==> config.mk <==
export PLATFORM = asap7
export DESIGN_NAME = sccb_responder
export DESIGN_NICKNAME = d
export VERILOG_FILES = /design/src/rtl/sccb_responder.sv
export SDC_FILE = /design/constraint.sdc
export NUM_CORES = 1
export LEC_CHECK = 0
export BUFFER_PORTS_ARGS = -buffer_cell BUFx2_ASAP7_75t_R
export CORE_MARGIN = 3
export CORE_UTILIZATION = 40
export CORNER = TC
export CTS_BUF_LIST = BUFx16f_ASAP7_75t_R
export DETAILED_ROUTE_END_ITERATION = 10
export GPL_ROUTABILITY_DRIVEN = 0
export PLACE_DENSITY_LB_ADDON = 0.08
export RECOVER_POWER = 25
export SLEW_MARGIN = 10
export SYNTH_ARGS = -nofsm -noshare
export SYNTH_HDL_FRONTEND = slang
export SYNTH_SLANG_ARGS = --single-unit
==> constraint.sdc <==
# times in ps, capacitances in fF
create_clock -name clk -period 939 [get_ports clk]
set_clock_uncertainty 5 [all_clocks]
set_input_delay 93.9 -clock clk [delete_from_list [all_inputs] [get_ports clk]]
set_output_delay 93.9 -clock clk [all_outputs]
set_load 0.5 [all_outputs]
==> src/rtl/sccb_responder.sv <==
// SCCB target: oversampled sioc/siod, 3-phase write and 2-phase read decode, open-drain ack/data drive.
// Define SCCB_AUTOINC_EN for burst writes and sequential reads with sub-address auto-increment.
module sccb_responder #(
  parameter logic [7:0] DEVICE_ID   = 8'h42,
  parameter int         SYNC_STAGES = 2
) (
  input  logic       clk,
  input  logic       reset,
  input  logic       sioc,
  input  logic       siod_in,
  output logic       siod_oe,
  output logic       wr_en,
  output logic [7:0] wr_addr,
  output logic [7:0] wr_data,
  output logic [7:0] rd_addr,
  input  logic [7:0] rd_data,
  output logic       busy,
  output logic       bus_error
);

  typedef enum logic [3:0] {
    IDLE, ID, ID_ACK, SUB, SUB_ACK, DATA, DATA_ACK, READ, READ_NA, RD_NEXT, IGNORE
  } state_t;

  state_t state, state_nx;

  // Synchronisers reset to the idle-bus level so reset release never looks like an edge.
  logic [SYNC_STAGES-1:0] sioc_sync, siod_sync;
  logic sioc_s, siod_s, sioc_q, siod_q;

  always_ff @(posedge clk or posedge reset) begin
    if (reset) begin
      sioc_sync <= '1;
      siod_sync <= '1;
      sioc_q    <= 1'b1;
      siod_q    <= 1'b1;
    end else begin
      sioc_sync <= {sioc_sync[SYNC_STAGES-2:0], sioc};
      siod_sync <= {siod_sync[SYNC_STAGES-2:0], siod_in};
      sioc_q    <= sioc_s;
      siod_q    <= siod_s;
    end
  end

  assign sioc_s = sioc_sync[SYNC_STAGES-1];
  assign siod_s = siod_sync[SYNC_STAGES-1];

  logic sioc_rise, sioc_fall, start_ev, stop_ev;
  assign sioc_rise = sioc_s & ~sioc_q;
  assign sioc_fall = ~sioc_s & sioc_q;
  assign start_ev  = sioc_s & sioc_q & siod_q & ~siod_s;
  assign stop_ev   = sioc_s & sioc_q & ~siod_q & siod_s;

  logic [3:0] bit_cnt, bit_cnt_nx, bits_done;
  logic [7:0] shift, shift_nx, byte_in;
  logic       ack_on, ack_on_nx, rise_seen, rise_seen_nx;
  logic       oe_nx, wr_en_nx, busy_nx, err_nx, counting;
  logic [7:0] wr_addr_nx, wr_data_nx, rd_addr_nx;

  assign byte_in  = {shift[6:0], siod_s};
  // The rise that precedes STOP is the stop's own clock, not a data bit.
  assign bits_done = bit_cnt - {3'b000, rise_seen};
  assign counting  = (state == ID) || (state == SUB) || (state == DATA) || (state == READ);

  always_comb begin
    state_nx     = state;
    bit_cnt_nx   = bit_cnt;
    shift_nx     = shift;
    ack_on_nx    = ack_on;
    rise_seen_nx = rise_seen;
    oe_nx        = siod_oe;
    wr_en_nx     = 1'b0;
    wr_addr_nx   = wr_addr;
    wr_data_nx   = wr_data;
    rd_addr_nx   = rd_addr;
    busy_nx      = busy;
    err_nx       = 1'b0;

    if (stop_ev) begin
      if (counting && bits_done != 4'd0) err_nx = 1'b1;
      state_nx     = IDLE;
      oe_nx        = 1'b0;
      busy_nx      = 1'b0;
      bit_cnt_nx   = '0;
      ack_on_nx    = 1'b0;
      rise_seen_nx = 1'b0;
    end else if (start_ev) begin
      state_nx     = ID;
      oe_nx        = 1'b0;
      bit_cnt_nx   = '0;
      ack_on_nx    = 1'b0;
      rise_seen_nx = 1'b0;
    end else begin
      if (sioc_fall) rise_seen_nx = 1'b0;
      unique case (state)
        IDLE: ;
        ID, SUB, DATA: if (sioc_rise) begin
          shift_nx = byte_in;
          if (bit_cnt == 4'd7) begin
            bit_cnt_nx = '0;
            if (state == ID) begin
              if (byte_in[7:1] == DEVICE_ID[7:1]) begin
                state_nx = ID_ACK;
                busy_nx  = 1'b1;
              end else begin
                state_nx = IGNORE;
              end
            end else if (state == SUB) begin
              rd_addr_nx = byte_in;
              state_nx   = SUB_ACK;
            end else begin
              wr_en_nx   = 1'b1;
              wr_addr_nx = rd_addr;
              wr_data_nx = byte_in;
`ifdef SCCB_AUTOINC_EN
              rd_addr_nx = rd_addr + 8'd1;
`endif
              state_nx   = DATA_ACK;
            end
          end else begin
            bit_cnt_nx   = bit_cnt + 4'd1;
            rise_seen_nx = 1'b1;
          end
        end
        ID_ACK, SUB_ACK, DATA_ACK: if (sioc_fall) begin
          // First fall pulls siod for the ninth clock, second fall ends it.
          if (!ack_on) begin
            ack_on_nx = 1'b1;
            oe_nx     = 1'b1;
          end else begin
            ack_on_nx  = 1'b0;
            oe_nx      = 1'b0;
            bit_cnt_nx = '0;
            if (state == ID_ACK) begin
              if (shift[0]) begin
                shift_nx = rd_data;
                oe_nx    = ~rd_data[7];
                state_nx = READ;
              end else begin
                state_nx = SUB;
              end
            end else if (state == SUB_ACK) begin
              state_nx = DATA;
            end else begin
`ifdef SCCB_AUTOINC_EN
              state_nx = DATA;
`else
              state_nx = IGNORE;
`endif
            end
          end
        end
        READ: begin
          if (sioc_rise) begin
            shift_nx = {shift[6:0], 1'b0};
            if (bit_cnt == 4'd7) begin
              bit_cnt_nx = '0;
              state_nx   = READ_NA;
            end else begin
              bit_cnt_nx   = bit_cnt + 4'd1;
              rise_seen_nx = 1'b1;
            end
          end else if (sioc_fall) begin
            oe_nx = ~shift[7];
          end
        end
        READ_NA: begin
          if (sioc_fall) begin
            oe_nx = 1'b0;
          end else if (sioc_rise) begin
`ifdef SCCB_AUTOINC_EN
            if (!siod_s) begin
              rd_addr_nx = rd_addr + 8'd1;
              state_nx   = RD_NEXT;
            end else begin
              state_nx = IGNORE;
            end
`else
            state_nx = IGNORE;
`endif
          end
        end
        RD_NEXT: if (sioc_fall) begin
          shift_nx   = rd_data;
          oe_nx      = ~rd_data[7];
          bit_cnt_nx = '0;
          state_nx   = READ;
        end
        IGNORE: if (sioc_fall) oe_nx = 1'b0;
        default: state_nx = IDLE;
      endcase
    end
  end

  always_ff @(posedge clk or posedge reset) begin
    if (reset) begin
      state     <= IDLE;
      bit_cnt   <= '0;
      shift     <= '0;
      ack_on    <= 1'b0;
      rise_seen <= 1'b0;
      siod_oe   <= 1'b0;
      wr_en     <= 1'b0;
      wr_addr   <= '0;
      wr_data   <= '0;
      rd_addr   <= '0;
      busy      <= 1'b0;
      bus_error <= 1'b0;
    end else begin
      state     <= state_nx;
      bit_cnt   <= bit_cnt_nx;
      shift     <= shift_nx;
      ack_on    <= ack_on_nx;
      rise_seen <= rise_seen_nx;
      siod_oe   <= oe_nx;
      wr_en     <= wr_en_nx;
      wr_addr   <= wr_addr_nx;
      wr_data   <= wr_data_nx;
      rd_addr   <= rd_addr_nx;
      busy      <= busy_nx;
      bus_error <= err_nx;
    end
  end

endmodule

==> results.cfg, run 1 <==
[run_status]
outcome = completed

[floorplanning]
rows = 36
ios = 40
die_w_um = 16.2
die_height_um = 16.2
design.core.area_um2 = 98.2
die_area_um2 = 261
start_util = 0.420

[routing]
drt-wirelength-per-cell_um = 1.89
m3_wirelength_um = 409
wl_um = 862
drtIter0Drc = 90
dr.pass1.iters = 4
ant_nets = 0
via_count = 2873
wl_m2_um = 348
viasPerCell = 6.29
m4_length_um = 74
drc = 0

[sta]
rsz0062_at_grt = no
fmax_mhz = 2520
finalSetupViolCount = 0
period_needed_ps = 397
relSlewSlack = 0.230
tightest_slew_ps = 246
period_share = 0.423
finalSetupTns_ps = 0
slew_violations = 0
hold_viol = 0

[grt]
grt_max_degree = 53
grt_pass1_wl_um = 1380
busiest_layer = M2
grt_use_m2 = 0.0927
gr-total-overflow = 0
m4_usage = 0.0166
grt.total_usage = 0.0403
grt_pass1_vias = 2608
grt_use_m3 = 0.0757

[yosys]
avgSynthCellArea_um2 = 0.137
synth_seq_cells = 52
synthArstFlopShare = 1.00
ys.flop_type = DFFASRHQNx1
post-synth-top-area-fraction = 0.478
yosysTopAreaCell = DFFASRHQNx1
ys_top_cells_by_area = DFFASRHQNx1 (48%), OA21x2 (9.2%), NAND2x1 (8.9%)
synth_common_cells = INVx1 (55), DFFASRHQNx1 (52), NAND2x1 (42)
yosysMostFrequentCell = INVx1
netlist_instances = 300
ys_seq_area_frac = 0.478
synth_area_um2 = 41.2
synth.distinct_cells = 32
yosysWarningCount = 1

[final_layout]
diodes = 0
final_area_um2 = 49.2
nFillCells = 540
drive_gt1_frac = 0.294
final_nets = 396
synthToLayoutAreaGrowth_pct = 19.3

[setup_path]
rr_endpoint = shift[4]$_DFFE_PP0P_
required_ps = 957
start_kind = flop
rr_startpoint = state[3]$_DFFE_PP0P_
cp-endpoint = shift[4]$_DFFE_PP0P_
reg2reg_depth = 6
worst-setup-path-type = reg2reg
cp-startpoint = state[3]$_DFFE_PP0P_
path_max_fanout = 24
rrSetupSlack_ps = 542
cp-end-kind = flop
cp.arrival_ps = 415

[place]
port-buffer-count = 39
dpl_cell_area_um2 = 47.4
place_hpwl_um = 650

[cts]
cts_htree_levels = 2
worstSkewPairLatency_ps = 43
cts_tree = built
cts_made_buffers = 5
clockRootBuffer = BUFx16f
path_clk_slew_ps = 15
postCtsSetupBuffers = 0
clockBufferDepth = 2
clock-sinks = 52
postCtsResizedCells = 0
ctsHoldBuffers = 0

[min_path]
hold_path.class = reg2reg
min_from = siod_sync[0]$_DFF_PP1_

[pwr]
vdd_drop_max_mv = 1.48
powerDensity_mw_per_mm2 = 5360
power_leakage_nw = 35.5

[job]
maxCapViolCount = 0
worst min path at each step:
stage	depth (start not counted)	end	slack (ps)
3_5_place_dp	1	siod_sync[1]$_DFF_PP1_	42
4_1_cts	1	siod_sync[1]$_DFF_PP1_	42
5_1_grt	1	siod_sync[1]$_DFF_PP1_	44
3_3_place_gp	1	siod_sync[1]$_DFF_PP1_	42
6_report	1	siod_sync[1]$_DFF_PP1_	41
2_1_floorplan	1	sioc_sync[1]$_DFF_PP1_	42
where the power goes:
part / internal (mW) / switching, mW
Sequential: 0.0637 / 0.0255
Combinational: 0.0577 / 0.0529
Clock: 0.0383 / 0.0257
state kept, by name, indices dropped and copies added (netlist names), 2 cells and up:
name / flops
shift: 8
bit_cnt: 4
wr_addr: 8
siod_sync: 2
sioc_sync: 2
wr_data: 8
state: 4
rd_addr: 8
per-layer routing:
layer,vias to the layer above,part of all wire
M1,1107,-
M6,0,0
M2,1613,0.40
M4,27,0.086
M5,0,0.034
M7,-,0
M3,126,0.47
area by class of cell:
class / instances / area (µm²) / area share
clock buffers: 5 / 1.60 / 0.0326
clock inverters: 3 / 0.233 / 0.00474
inverters: 56 / 2.46 / 0.0501
multi-input cells: 177 / 17.9 / 0.364
flip-flops and latches: 52 / 19.7 / 0.400
well taps: 72 / 2.10 / 0.0427
tie cells: 52 / 2.27 / 0.0462
repair buffers: 40 / 2.92 / 0.0592
logic make-up (layout without fill, tap and decap cells):
logic type | count (synthesis) | count (layout) | share of synthesized area
AND/OR/NAND/NOR | 96 | 96 | 0.215
AO/OA/AOI/OAI | 77 | 77 | 0.204
buffers and inverters | 70 | 104 | 0.0866
flip-flops | 52 | 52 | 0.478
XOR/XNOR | 4 | 4 | 0.0156
other | 1 | 52 | 0.00106
critical path, stage by stage (launching register included):
cell and delay, ps:
DFFASRHQNx1 130, AND2x2 56, AND2x2 26, AO32x1 39, OR4x2 73, NAND2x1 20
OA21x2 24
per-stage QoR:
step | power (mW) | hold WS [ps] | util | setup slack, ps | cells
final | 0.264 | 41.4 | 0.501 | 542 | 457
after global routing | 0.275 | 43.6 | 0.501 | 531 | 457
after CTS | 0.265 | 41.7 | 0.502 | 547 | 457
after detailed placement | 0.201 | 42.1 | 0.483 | 551 | 449
after global placement | 0.200 | 41.9 | 0.483 | 555 | 449
after floorplan | 0.190 | 41.6 | - | 625 | 351
cell usage in the layout (no fill, tap or decap):
cell         netlist  routed
INVx3              0       1
AO21x1             7       7
INVx1             55      56
OR2x2              2       2
OR4x2              1       1
NOR3x2             1       1
NAND2x1           42      42
OA33x2             1       1
OA21x2            37      37
AO22x1             1       1
AND2x2            13      13
INVx6              0       1
INVx2              1       1
OA211x2            5       5
AOI211x1           1       1
OAI21x1            7       7
AOI22x1            1       1
OR3x1             12      12
OR4x1              4       4
AND3x1             7       7
AND4x1             5       5
DFFASRHQNx1       52      52
XOR2x2             1       1
TIEHIx1            1      52
AND5x1             1       1
BUFx16f            0       5
BUFx2             12      40
AO221x1            2       2
AOI21x1            1       1
NOR2x1             7       7
NAND2x2            1       1
AO32x1            14      14
XNOR2x2            3       3
Note: power is estimated with default switching activity, not from simulation.
==> run 2, diff against run 1 <==
==> constraint.sdc (replaced) <==
# times in ps, capacitances in fF
create_clock -name clk -period 340 [get_ports clk]
set_clock_uncertainty 5 [all_clocks]
set_input_delay 34 -clock clk [delete_from_list [all_inputs] [get_ports clk]]
set_output_delay 34 -clock clk [all_outputs]
set_load 0.5 [all_outputs]
==> run 2 against run 1 <==
First-iteration DRC count down 34%. Cell area up 2.9%. Register-to-register slack worse by 520 ps. Wire length up 2.8%. Sequential share of layout area down 1.1 points. Fmax up 26%. Die area unchanged. Largest cell class unchanged. Cell count up 3.3%. Sequential power up 150%. Global-route usage up 0.052 points. Hold slack worse by 37 ps. Worst setup slack worse by 520 ps.
==> results.cfg, run 2 (synthesis gave the netlist of run 1 again) <==
[floorplanning]
die_w_um = 16.2
ios = 40
die_height_um = 16.2
rows = 36
start_util = 0.420
design.core.area_um2 = 98.2
die_area_um2 = 261

[setup_path]
cp-end-kind = flop
cp-startpoint = siod_q$_DFF_PP1_
rr_startpoint = siod_q$_DFF_PP1_
path_max_fanout = 14
required_ps = 358
cp.arrival_ps = 334
start_kind = flop
worst-setup-path-type = reg2reg

[sta]
finalSetupTns_ps = 0
finalSetupViolCount = 0
rsz0062_at_grt = no
slew_violations = 0
period_share = 0.928
period_needed_ps = 315
relSlewSlack = 0.160
fmax_mhz = 3170
tightest_slew_ps = 269
hold_viol = 0

[grt]
grt_max_degree = 31
gr-total-overflow = 0
grt_pass1_vias = 2647
grt.total_usage = 0.0408
grt_pass1_wl_um = 1390

[place]
port-buffer-count = 39
dpl_cell_area_um2 = 48.7
place_hpwl_um = 697

[pwr]
vdd_drop_max_mv = 4.91
powerDensity_mw_per_mm2 = 14800
power_mw = 0.750
power_leakage_nw = 37.9

[routing]
viasPerCell = 6.26
drt-wirelength-per-cell_um = 1.88
m3_wirelength_um = 418
m4_length_um = 84
drtIter0Drc = 59
dr.max_layer_used = M5
wl_m2_um = 352
via_count = 2953
dr.pass1.iters = 4
wl_um = 886
drc = 0
ant_nets = 0

[cts]
path_clk_slew_ps = 14
clockRootBuffer = BUFx16f
cts_tree = built
postCtsResizedCells = 0
clock-sinks = 52
cts_made_buffers = 5
ctsHoldBuffers = 2
cts_htree_levels = 2
postCtsSetupBuffers = 0
clockBufferDepth = 2
worstSkewPairLatency_ps = 43

[min_path]
min_from = siod_in
hold_path.class = in2reg

[job]
maxCapViolCount = 0

[final_layout]
final_common_cell = INVx1
final_area_um2 = 50.7
drive_gt1_frac = 0.323
synthToLayoutAreaGrowth_pct = 22.8
final_cell_mix = INVx1 (55), DFFASRHQNx1 (52), TIEHIx1 (52)
diodes = 0
final_nets = 411

[run_status]
outcome = completed
## run 2: cell count changes in the layout (fill, tap and decap cells not counted), sizes merged
cell / previous run / this run
BUF: 45 / 60
## run 2: metrics by stage
step	setup slack (ps)	hold slack, ps	instances	utilization
after floorplan	25.9	18.6	351	-
after global placement	32.7	34.5	462	0.496
after detailed placement	29.7	34.6	462	0.496
after CTS	25.9	3.37	472	0.516
after global routing	15.6	2.52	472	0.516
final	24.5	4.65	472	0.516
## run 2: per-layer routing
| layer | up-vias | track usage |
|---|---|---|
| M3 | 152 | 0.0781 |
| M4 | 31 | 0.0178 |
| M2 | 1634 | 0.0911 |
| M6 | 0 | 0 |
| M1 | 1136 | - |
| M5 | 0 | 0.0117 |
| M7 | - | 0 |
## run 2: cell type report
type / count / area [µm²]
clock buffer: 5 / 1.60
clock inverter: 3 / 0.277
fill: 549 / 47.5
inverter: 56 / 2.46
multi-input combinational: 177 / 17.9
sequential: 52 / 19.7
tap: 72 / 2.10
tie: 52 / 2.27
timing repair buffer: 55 / 4.32
## run 2: final timing paths
kind,to,slack (ps),cells after the start
worst min register to register,siod_sync[1]$_DFF_PP1_,43,1
min in group asynchronous,wr_addr[1]$_DFFE_PP0P_,50,2
worst max register to register,shift[4]$_DFFE_PP0P_,25,6
max in group asynchronous,wr_data[7]$_DFFE_PP0P_,158,3
worst max-delay path,shift[4]$_DFFE_PP0P_,25,6
worst min-delay path,siod_sync[0]$_DFF_PP1_,5,2
## run 2: critical path: stages, from the launching register on
cell         delay, ps
DFFASRHQNx1         66
XNOR2x2             41
NOR3x2              25
AO221x1             40
OR4x2               71
NAND2x1             20
OA21x2              24
## run 2: where the power goes
part	switching [mW]	total [mW]	leakage [nW]	internal, mW
combinational	0.177	0.350	27.0	0.173
clock	0.0724	0.179	2.89	0.107
sequential	0.0451	0.221	8.08	0.176
